### config.mk
export PLATFORM = asap7
export DESIGN_NAME = dot4_operand_unpacker
export DESIGN_NICKNAME = d
export VERILOG_FILES = /design/src/rtl/dot_pkg.sv /design/src/rtl/fp32_field_unpack.sv /design/src/rtl/dot4_operand_unpacker.sv
export SDC_FILE = /design/constraint.sdc
export NUM_CORES = 1
export LEC_CHECK = 0
export ABC_AREA = 0
export ABC_CLOCK_PERIOD_IN_PS = 1370
export BUFFER_PORTS_ARGS = -buffer_cell BUFx2_ASAP7_75t_R
export CAP_MARGIN = 20
export CORE_ASPECT_RATIO = 1.4
export CORE_MARGIN = 2
export CORE_UTILIZATION = 45
export CORNER = BC
export DETAILED_ROUTE_END_ITERATION = 12
export PLACE_DENSITY = 0.66
export REMOVE_ABC_BUFFERS = 1
export SLEW_MARGIN = 15
export SYNTH_ARGS = -nofsm -noshare
export SYNTH_HDL_FRONTEND = slang
export SYNTH_HIERARCHICAL = 1
export SYNTH_MINIMUM_KEEP_SIZE = 0
export SYNTH_SLANG_ARGS = --single-unit
### constraint.sdc
# times in ps, capacitances in fF
create_clock -name clk -period 1370 [get_ports clk]
set_input_delay 137 -clock clk [delete_from_list [all_inputs] [get_ports clk]]
set_output_delay 137 -clock clk [all_outputs]
set_load 1 [all_outputs]
### src/rtl/dot_pkg.sv
// Shared FP32 field definitions for the dot-product datapath: field widths,
// the default vector width and the unpacked-element record.
package dot_pkg;

    localparam int unsigned EXP_W  = 8;
    localparam int unsigned FRAC_W = 23;
    localparam int unsigned SIG_W  = 24;
    localparam logic [EXP_W-1:0] EXP_MAX = 8'hFF;

    localparam int unsigned DEFAULT_LANES = 4;

    typedef struct packed {
        logic             sign;
        logic [EXP_W-1:0] exp;
        logic [SIG_W-1:0] sig;
        logic             zero;
        logic             inf;
        logic             nan;
    } fp_elem_t;

endpackage

### src/rtl/fp32_field_unpack.sv
// Combinational FP32 unpack: sign, biased exponent, significand with hidden bit
// and class flags. Subnormals are flushed to zero.
module fp32_field_unpack
    import dot_pkg::*;
(
    input  logic [31:0] word,
    output fp_elem_t    elem
);

    logic [EXP_W-1:0]  exp;
    logic [FRAC_W-1:0] frac;

    assign exp  = word[30:23];
    assign frac = word[22:0];

    always_comb begin
        elem      = '0;
        elem.sign = word[31];
        elem.exp  = exp;
        if (exp == '0) begin
            elem.zero = 1'b1;
        end else begin
            elem.sig = {1'b1, frac};
            if (exp == EXP_MAX) begin
                elem.inf = (frac == '0);
                elem.nan = (frac != '0);
            end
        end
    end

endmodule

### src/rtl/dot4_operand_unpacker.sv
// Operand front end: unpacks (A,B) FP32 pairs and gathers LANES of them into a
// registered frame, with a one-frame skid so the producer can stream at full rate.
module dot4_operand_unpacker
    import dot_pkg::*;
#(
    parameter int unsigned LANES = DEFAULT_LANES
) (
    input  logic                     clk,
    input  logic                     rst,
    input  logic                     in_valid,
    output logic                     in_ready,
    input  logic [31:0]              in_a,
    input  logic [31:0]              in_b,
    output logic                     out_valid,
    input  logic                     out_ready,
    output logic [LANES-1:0]         out_sign_a,
    output logic [LANES-1:0]         out_sign_b,
    output logic [EXP_W*LANES-1:0]   out_exp_a,
    output logic [EXP_W*LANES-1:0]   out_exp_b,
    output logic [SIG_W*LANES-1:0]   out_sig_a,
    output logic [SIG_W*LANES-1:0]   out_sig_b,
    output logic [LANES-1:0]         out_zero_a,
    output logic [LANES-1:0]         out_zero_b,
    output logic [LANES-1:0]         out_inf_a,
    output logic [LANES-1:0]         out_inf_b,
    output logic [LANES-1:0]         out_nan_a,
    output logic [LANES-1:0]         out_nan_b
);

    localparam int unsigned CW = $clog2(LANES);
    localparam logic [CW-1:0] LAST = CW'(LANES - 1);

    fp_elem_t elem_a, elem_b;

    fp32_field_unpack u_unpack_a (
        .word (in_a),
        .elem (elem_a)
    );

    fp32_field_unpack u_unpack_b (
        .word (in_b),
        .elem (elem_b)
    );

    logic [CW-1:0]          cnt_q;
    fp_elem_t [LANES-2:0]   fill_a_q, fill_b_q;
    fp_elem_t [LANES-1:0]   frame_a_q, frame_b_q;
    logic                   out_valid_q;
    logic                   last, accept, complete;

    assign last     = (cnt_q == LAST);
    // Only the completing pair needs room in the output register.
    assign in_ready = !last || !out_valid_q || out_ready;
    assign accept   = in_valid && in_ready;
    assign complete = accept && last;

    always_ff @(posedge clk or posedge rst) begin
        if (rst) begin
            cnt_q       <= '0;
            fill_a_q    <= '0;
            fill_b_q    <= '0;
            frame_a_q   <= '0;
            frame_b_q   <= '0;
            out_valid_q <= 1'b0;
        end else begin
            if (accept) begin
                cnt_q <= cnt_q + CW'(1);
                if (!last) begin
                    fill_a_q[cnt_q] <= elem_a;
                    fill_b_q[cnt_q] <= elem_b;
                end
            end
            // A loading frame wins over a consume on the same edge.
            if (complete) begin
                frame_a_q   <= {elem_a, fill_a_q};
                frame_b_q   <= {elem_b, fill_b_q};
                out_valid_q <= 1'b1;
            end else if (out_ready) begin
                out_valid_q <= 1'b0;
            end
        end
    end

    assign out_valid = out_valid_q;

    always_comb begin
        out_sign_a = '0;
        out_sign_b = '0;
        out_exp_a  = '0;
        out_exp_b  = '0;
        out_sig_a  = '0;
        out_sig_b  = '0;
        out_zero_a = '0;
        out_zero_b = '0;
        out_inf_a  = '0;
        out_inf_b  = '0;
        out_nan_a  = '0;
        out_nan_b  = '0;
        for (int k = 0; k < LANES; k++) begin
            out_sign_a[k]            = frame_a_q[k].sign;
            out_sign_b[k]            = frame_b_q[k].sign;
            out_exp_a[EXP_W*k +: EXP_W] = frame_a_q[k].exp;
            out_exp_b[EXP_W*k +: EXP_W] = frame_b_q[k].exp;
            out_sig_a[SIG_W*k +: SIG_W] = frame_a_q[k].sig;
            out_sig_b[SIG_W*k +: SIG_W] = frame_b_q[k].sig;
            out_zero_a[k]            = frame_a_q[k].zero;
            out_zero_b[k]            = frame_b_q[k].zero;
            out_inf_a[k]             = frame_a_q[k].inf;
            out_inf_b[k]             = frame_b_q[k].inf;
            out_nan_a[k]             = frame_a_q[k].nan;
            out_nan_b[k]             = frame_b_q[k].nan;
        end
    end

endmodule

Word level (Yosys, flattened, before mapping)
Cells that the tools add are included.
{ "word_totals": {"ff_bits": 507, "elab_cells": 122, "output_inout_bits": 290, "inputBits": 68} }
{ "op_classes": {"n_bitwise": 1, "muxes": 14, "eq_ne": 3, "reduce_logical": 15, "order_cmp": 2, "add_sub_neg": 1} }
{ "op_table": {"columns": ["operator", "n"], "rows": [
  ["$bwmux W108", 2],
  ["$demux W36 S2", 1],
  ["$mux W24", 2],
  ["$logic_not A23 Y1", 2],
  ["$reduce_bool A23 Y1", 2],
  ["$mux W36", 1],
  ["$eq A8 B8 Y1 const B", 2],
  ["$logic_not A8 Y1", 2],
  ["$mux W2", 4],
  ["$mux W1", 4],
  ["$logic_and A1 B1 Y1", 3],
  ["$lt A2 B3 Y1 const B", 1],
  ["$add A2 B1 Y2 const B", 1],
  ["$eq A2 B2 Y1 const B", 1],
  ["$ge A2 B1 Y1 const B", 1],
  ["$logic_not A1 Y1", 2],
  ["$logic_or A1 B1 Y1", 2],
  ["$reduce_and A2 Y1", 1],
  ["$reduce_bool A2 Y1", 1],
  ["$not A1 Y1", 1]
]} }

Logic depth before layout (Yosys ltp)
{ "logic_depth": {"word_depth": 7, "ltp_mapped": 7, "ltp_nobuf": 6} }

Hierarchy
Netlist, hierarchy kept.
{ "by_module_without_submodules": {"columns": ["mod", "n_inst", "cells_each", "seq_area_each_um2", "area_per_inst_um2"], "rows": [
  ["dot4_operand_unpacker", 1, 2338, 192.194, 342.761],
  ["fp32_field_unpack", 2, 53, 0.000, 5.380]
]} }

Worst setup path before layout
Ideal clock, no wire load.
{ "synth_path": {"path_kind": "input -> output", "from": "in out_ready", "to": "out in_ready", "slack_ps": 1063.4, "path_buffers": 0, "arrival_time_ps": 169.6, "stages": 1, "path_cell_list": "OR4x2"} }
{ "synth_between": {"elab_chain_len": 1} }
{ "synth_rtl": {"columns": ["element", "line_no", "source"], "rows": [
  ["from (decl)", "dot4_operand_unpacker.sv:15", "input logic out_ready,"],
  ["$logic_or A1 B1 Y1", "dot4_operand_unpacker.sv:53", "assign in_ready = !last || !out_valid_q || out_ready;"],
  ["to (decl)", "dot4_operand_unpacker.sv:11", "output logic in_ready,"]
]} }
No other way between the ends.

Final worst setup path
{ "layout_path": {"from": "in in_valid", "to": "reg frame_a_q (netlist bit out_sig_a[16])"} }
{ "layout_between": {"elab_chain_len": 2} }
{ "layout_rtl": {"columns": ["element", "line_no", "source"], "rows": [
  ["from (decl)", "dot4_operand_unpacker.sv:10", "input logic in_valid,"],
  ["$logic_and A1 B1 Y1", "dot4_operand_unpacker.sv:54", "assign accept = in_valid && in_ready;"],
  ["$logic_and A1 B1 Y1", "dot4_operand_unpacker.sv:55", "assign complete = accept && last;"],
  ["to (signal assigned)", "dot4_operand_unpacker.sv:75", "frame_a_q <= {elem_a, fill_a_q};"],
  ["to (decl)", "dot4_operand_unpacker.sv:47", "fp_elem_t [LANES-1:0] frame_a_q, frame_b_q;"]
]} }
No other way between the ends.
A chain may end at the register's enable or synchronous reset.

==> flow_summary.yaml <==
worst_setup_path:
  critPathSlowestCell: "AND4x2"
  worstSetupEndpointType: "flop"
  path_max_fanout: 113
  path_depth: 6
  regToRegSetupSlack_ps: 811
  ff2ff_path_depth: 7
  path_buf_inv: 4
  r2r-end: "out_sig_a[16]"
  cp.arrival_ps: 628
  crit_path_end: "out_sig_a[16]"
  worstSetupStartpointType: "input pin"
  slowest_delay_ps: 76
  path_delay_family: "buffers and inverters"
  critical_path_required_ps: 1425
  path_cells: "BUFx2 -> BUFx3 -> AND4x2 -> BUFx3 -> BUFx6f -> OA21x2"
  path_common_cell: "BUFx3"
  r2r_start: "cnt_q[0]"
  startpoint: "in_valid"
  critPathKind: "in2reg"
route:
  vias: 25610
  drtIter0Drc: 611
  wire_per_inst_um: 2.617
  drcViolationCount: 0
  dr.pass1.iters: 4
  drt_wl_total_um: 8836
  via_per_inst: 7.584
  ant_nets: 0
power:
  vdd_ir_drop_max_mv: 2.020
  p_per_area_nw_per_um2: 6099
  p_leak_nw: 192.8
clock_tree:
  clk_path_buf_depth: 3
  path_clk_slew_ps: 15
  cts_root_buf: "BUFx8"
  h-tree-depth: 1
  cts_hold_buf: 0
  cts_tree: "built"
  cts_setup_buffers: 0
  ctsResizeCount: 0
  cts-buffers-inserted: 25
  clock_latency_ps: 76
  cts.sinks: 507
synthesis:
  synth_cells: 2444
  ys_seq_area_share_pct: 54.37
  synth_cell_types: 25
  synth_top_area_share_pct: 54.37
  yosysWarnings: 34
  ys_seq_elements: 507
  synth_area_leaders: "DFFASRHQNx1, OA21x2, OR5x1, INVx1, BUFx2"
  synthArstFlopShare_pct: 100.0
  syn_avg_cell_area_sq_um: 0.1446
  syn-cell-area_sq_um: 353.5
  synth_largest_area_cell: "DFFASRHQNx1"
  ys.flop_type: "DFFASRHQNx1"
finish:
  drive_above_1_share_pct: 29.85
  areaGrowthSynthToFinish_pct: 14.47
  final_nets: 3182
  final_cell_mix: "INVx1, DFFASRHQNx1, TIEHIx1, OA21x2, BUFx2"
  mostFrequentLayoutCell: "INVx1"
  fin_area_sq_um: 404.7
  diodes: 0
timing:
  period_needed_ps: 572.8
  fin_tns_setup_ps: 0
  rsz0062_at_grt: "false"
  finalMaxSlewViolations: 10
  skew_ps: 8.399
  setup_viol: 0
  finalHoldViolations: 0
  worst_pin_slew_ps: 324.0
  max_clock_freq_mhz: 1746
  period_share_pct: 41.81
  slew_headroom_pct: -1.258
floorplan:
  die_area_sq_um: 1029
  die_w_um: 27.69
  die_h_um: 37.16
  rows: 122
  initial_core_util_pct: 45.48
  io_pins: 358
  core_sq_um: 777.3
global_routing:
  grt_max_degree: 171
  grt-ovfl-total: 0
  grt_use_total_pct: 9.953
  grt_first_pass_wirelength_um: 13370
  grt_pass1_vias: 22790
run_status:
  status: "complete, but fails checks"
  violations: "max-slew violations"
placed_design:
  dpl.hpwl_um: 5612
  portBuffers: 357
  postPlaceCellArea_sq_um: 392.3
  gp_congestion: 0.5560
min_path:
  hp-class: "reg2reg"
job:
  drv_cap: 0
==> flip-flops by register name, summed over array words and instances (netlist names) <==
| signal | cells |
|---|---|
| out_sig_a | 96 |
| fill_a_q | 108 |
| out_nan_a | 4 |
| out_valid | 1 |
| out_inf_b | 4 |
| out_zero_a | 4 |
| cnt_q | 2 |
| out_sig_b | 96 |
| out_sign_b | 4 |
| fill_b_q | 108 |
| out_exp_b | 32 |
| out_inf_a | 4 |
| out_sign_a | 4 |
| out_exp_a | 32 |
| out_zero_b | 4 |
| out_nan_b | 4 |
==> how the worst min path moves through the flow <==
stage | start | endpoint | slack [ps] | depth (start not counted)
floorplan | fill_a_q[39] | fill_a_q[39] | 38 | 1
global placement | fill_b_q[36] | fill_b_q[36] | 39 | 1
detailed placement | fill_a_q[56] | fill_a_q[56] | 40 | 1
CTS | fill_b_q[58] | fill_b_q[58] | 40 | 1
global route | fill_a_q[60] | fill_a_q[60] | 40 | 1
finish | fill_b_q[50] | fill_b_q[50] | 39 | 1
==> per-layer routing <==
metal / share of wire, % / wire, um / global-route usage (%) / vias up
M3: 50 / 4434 / 20.92 / 1791
M5: 3.2 / 280 / 2.035 / 2
M6: 0 / 0 / 0 / 2
M2: 35 / 3089 / 22.88 / 14590
M7: 0 / 0 / 0 / -
M4: 12 / 1031 / 2.743 / 231
M1: - / - / - / 8988
==> through the flow <==
stage	setup slack [ps]	hold slack [ps]	utilization [%]	instances	total power, mW
5_1_grt	817.6	40.21	52.06	3376	2.553
2_1_floorplan	-541.0	38.12	-	2699	1.918
6_report	797.2	39.27	52.06	3376	2.468
3_3_place_gp	812.2	39.07	50.47	3325	2.073
4_1_cts	884.5	39.67	51.81	3370	2.474
3_5_place_dp	808.0	39.51	50.47	3325	2.084
==> report_power, final <==
part | total, mW | switching [mW] | leakage [nW] | internal, mW
Clock | 0.396 | 0.190 | 10.1 | 0.206
Combinational | 1.01 | 0.523 | 120 | 0.491
Sequential | 1.06 | 0.112 | 63.0 | 0.946
==> Yosys cell counts (7+ instances only) <==
library cell and instances:
AND2x2 30, AND2x4 16, AND4x1 74, AOI21x1 73, BUFx2 223, BUFx3 12
BUFx6f 15, DFFASRHQNx1 507, INVx1 583, NAND2x1 73, NOR2x1 9, OA21x2 433
OR2x2 7, OR3x1 75, OR4x1 12, OR5x1 288
==> cells by family after synthesis <==
kind of cell / Yosys count / synth area share (%)
buf+inv: 834 / 12.80
simple gates: 594 / 17.79
compound gates: 508 / 15.03
flops: 507 / 54.37
other cells: 1 / 0.01237
==> worst register-to-register path, stage delays in order, from the launching register on <==
cell and delay, ps:
DFFASRHQNx1 43, BUFx6f 32, BUFx16f 45, INVx2 76, AND4x2 88, BUFx3 42
BUFx6f 84, OA21x2 132
==> cell type report <==
type | instances | area, sq um
well taps | 244 | 7.115
multi-input cells | 1102 | 116.3
fillers | 4020 | 372.6
repair buffers | 388 | 30.84
clock buffers | 40 | 10.03
tie cells | 507 | 22.18
clock inverters | 5 | 0.4082
flip-flops and latches | 507 | 192.2
inverters | 583 | 25.57
(Power assumes the default switching activity.)
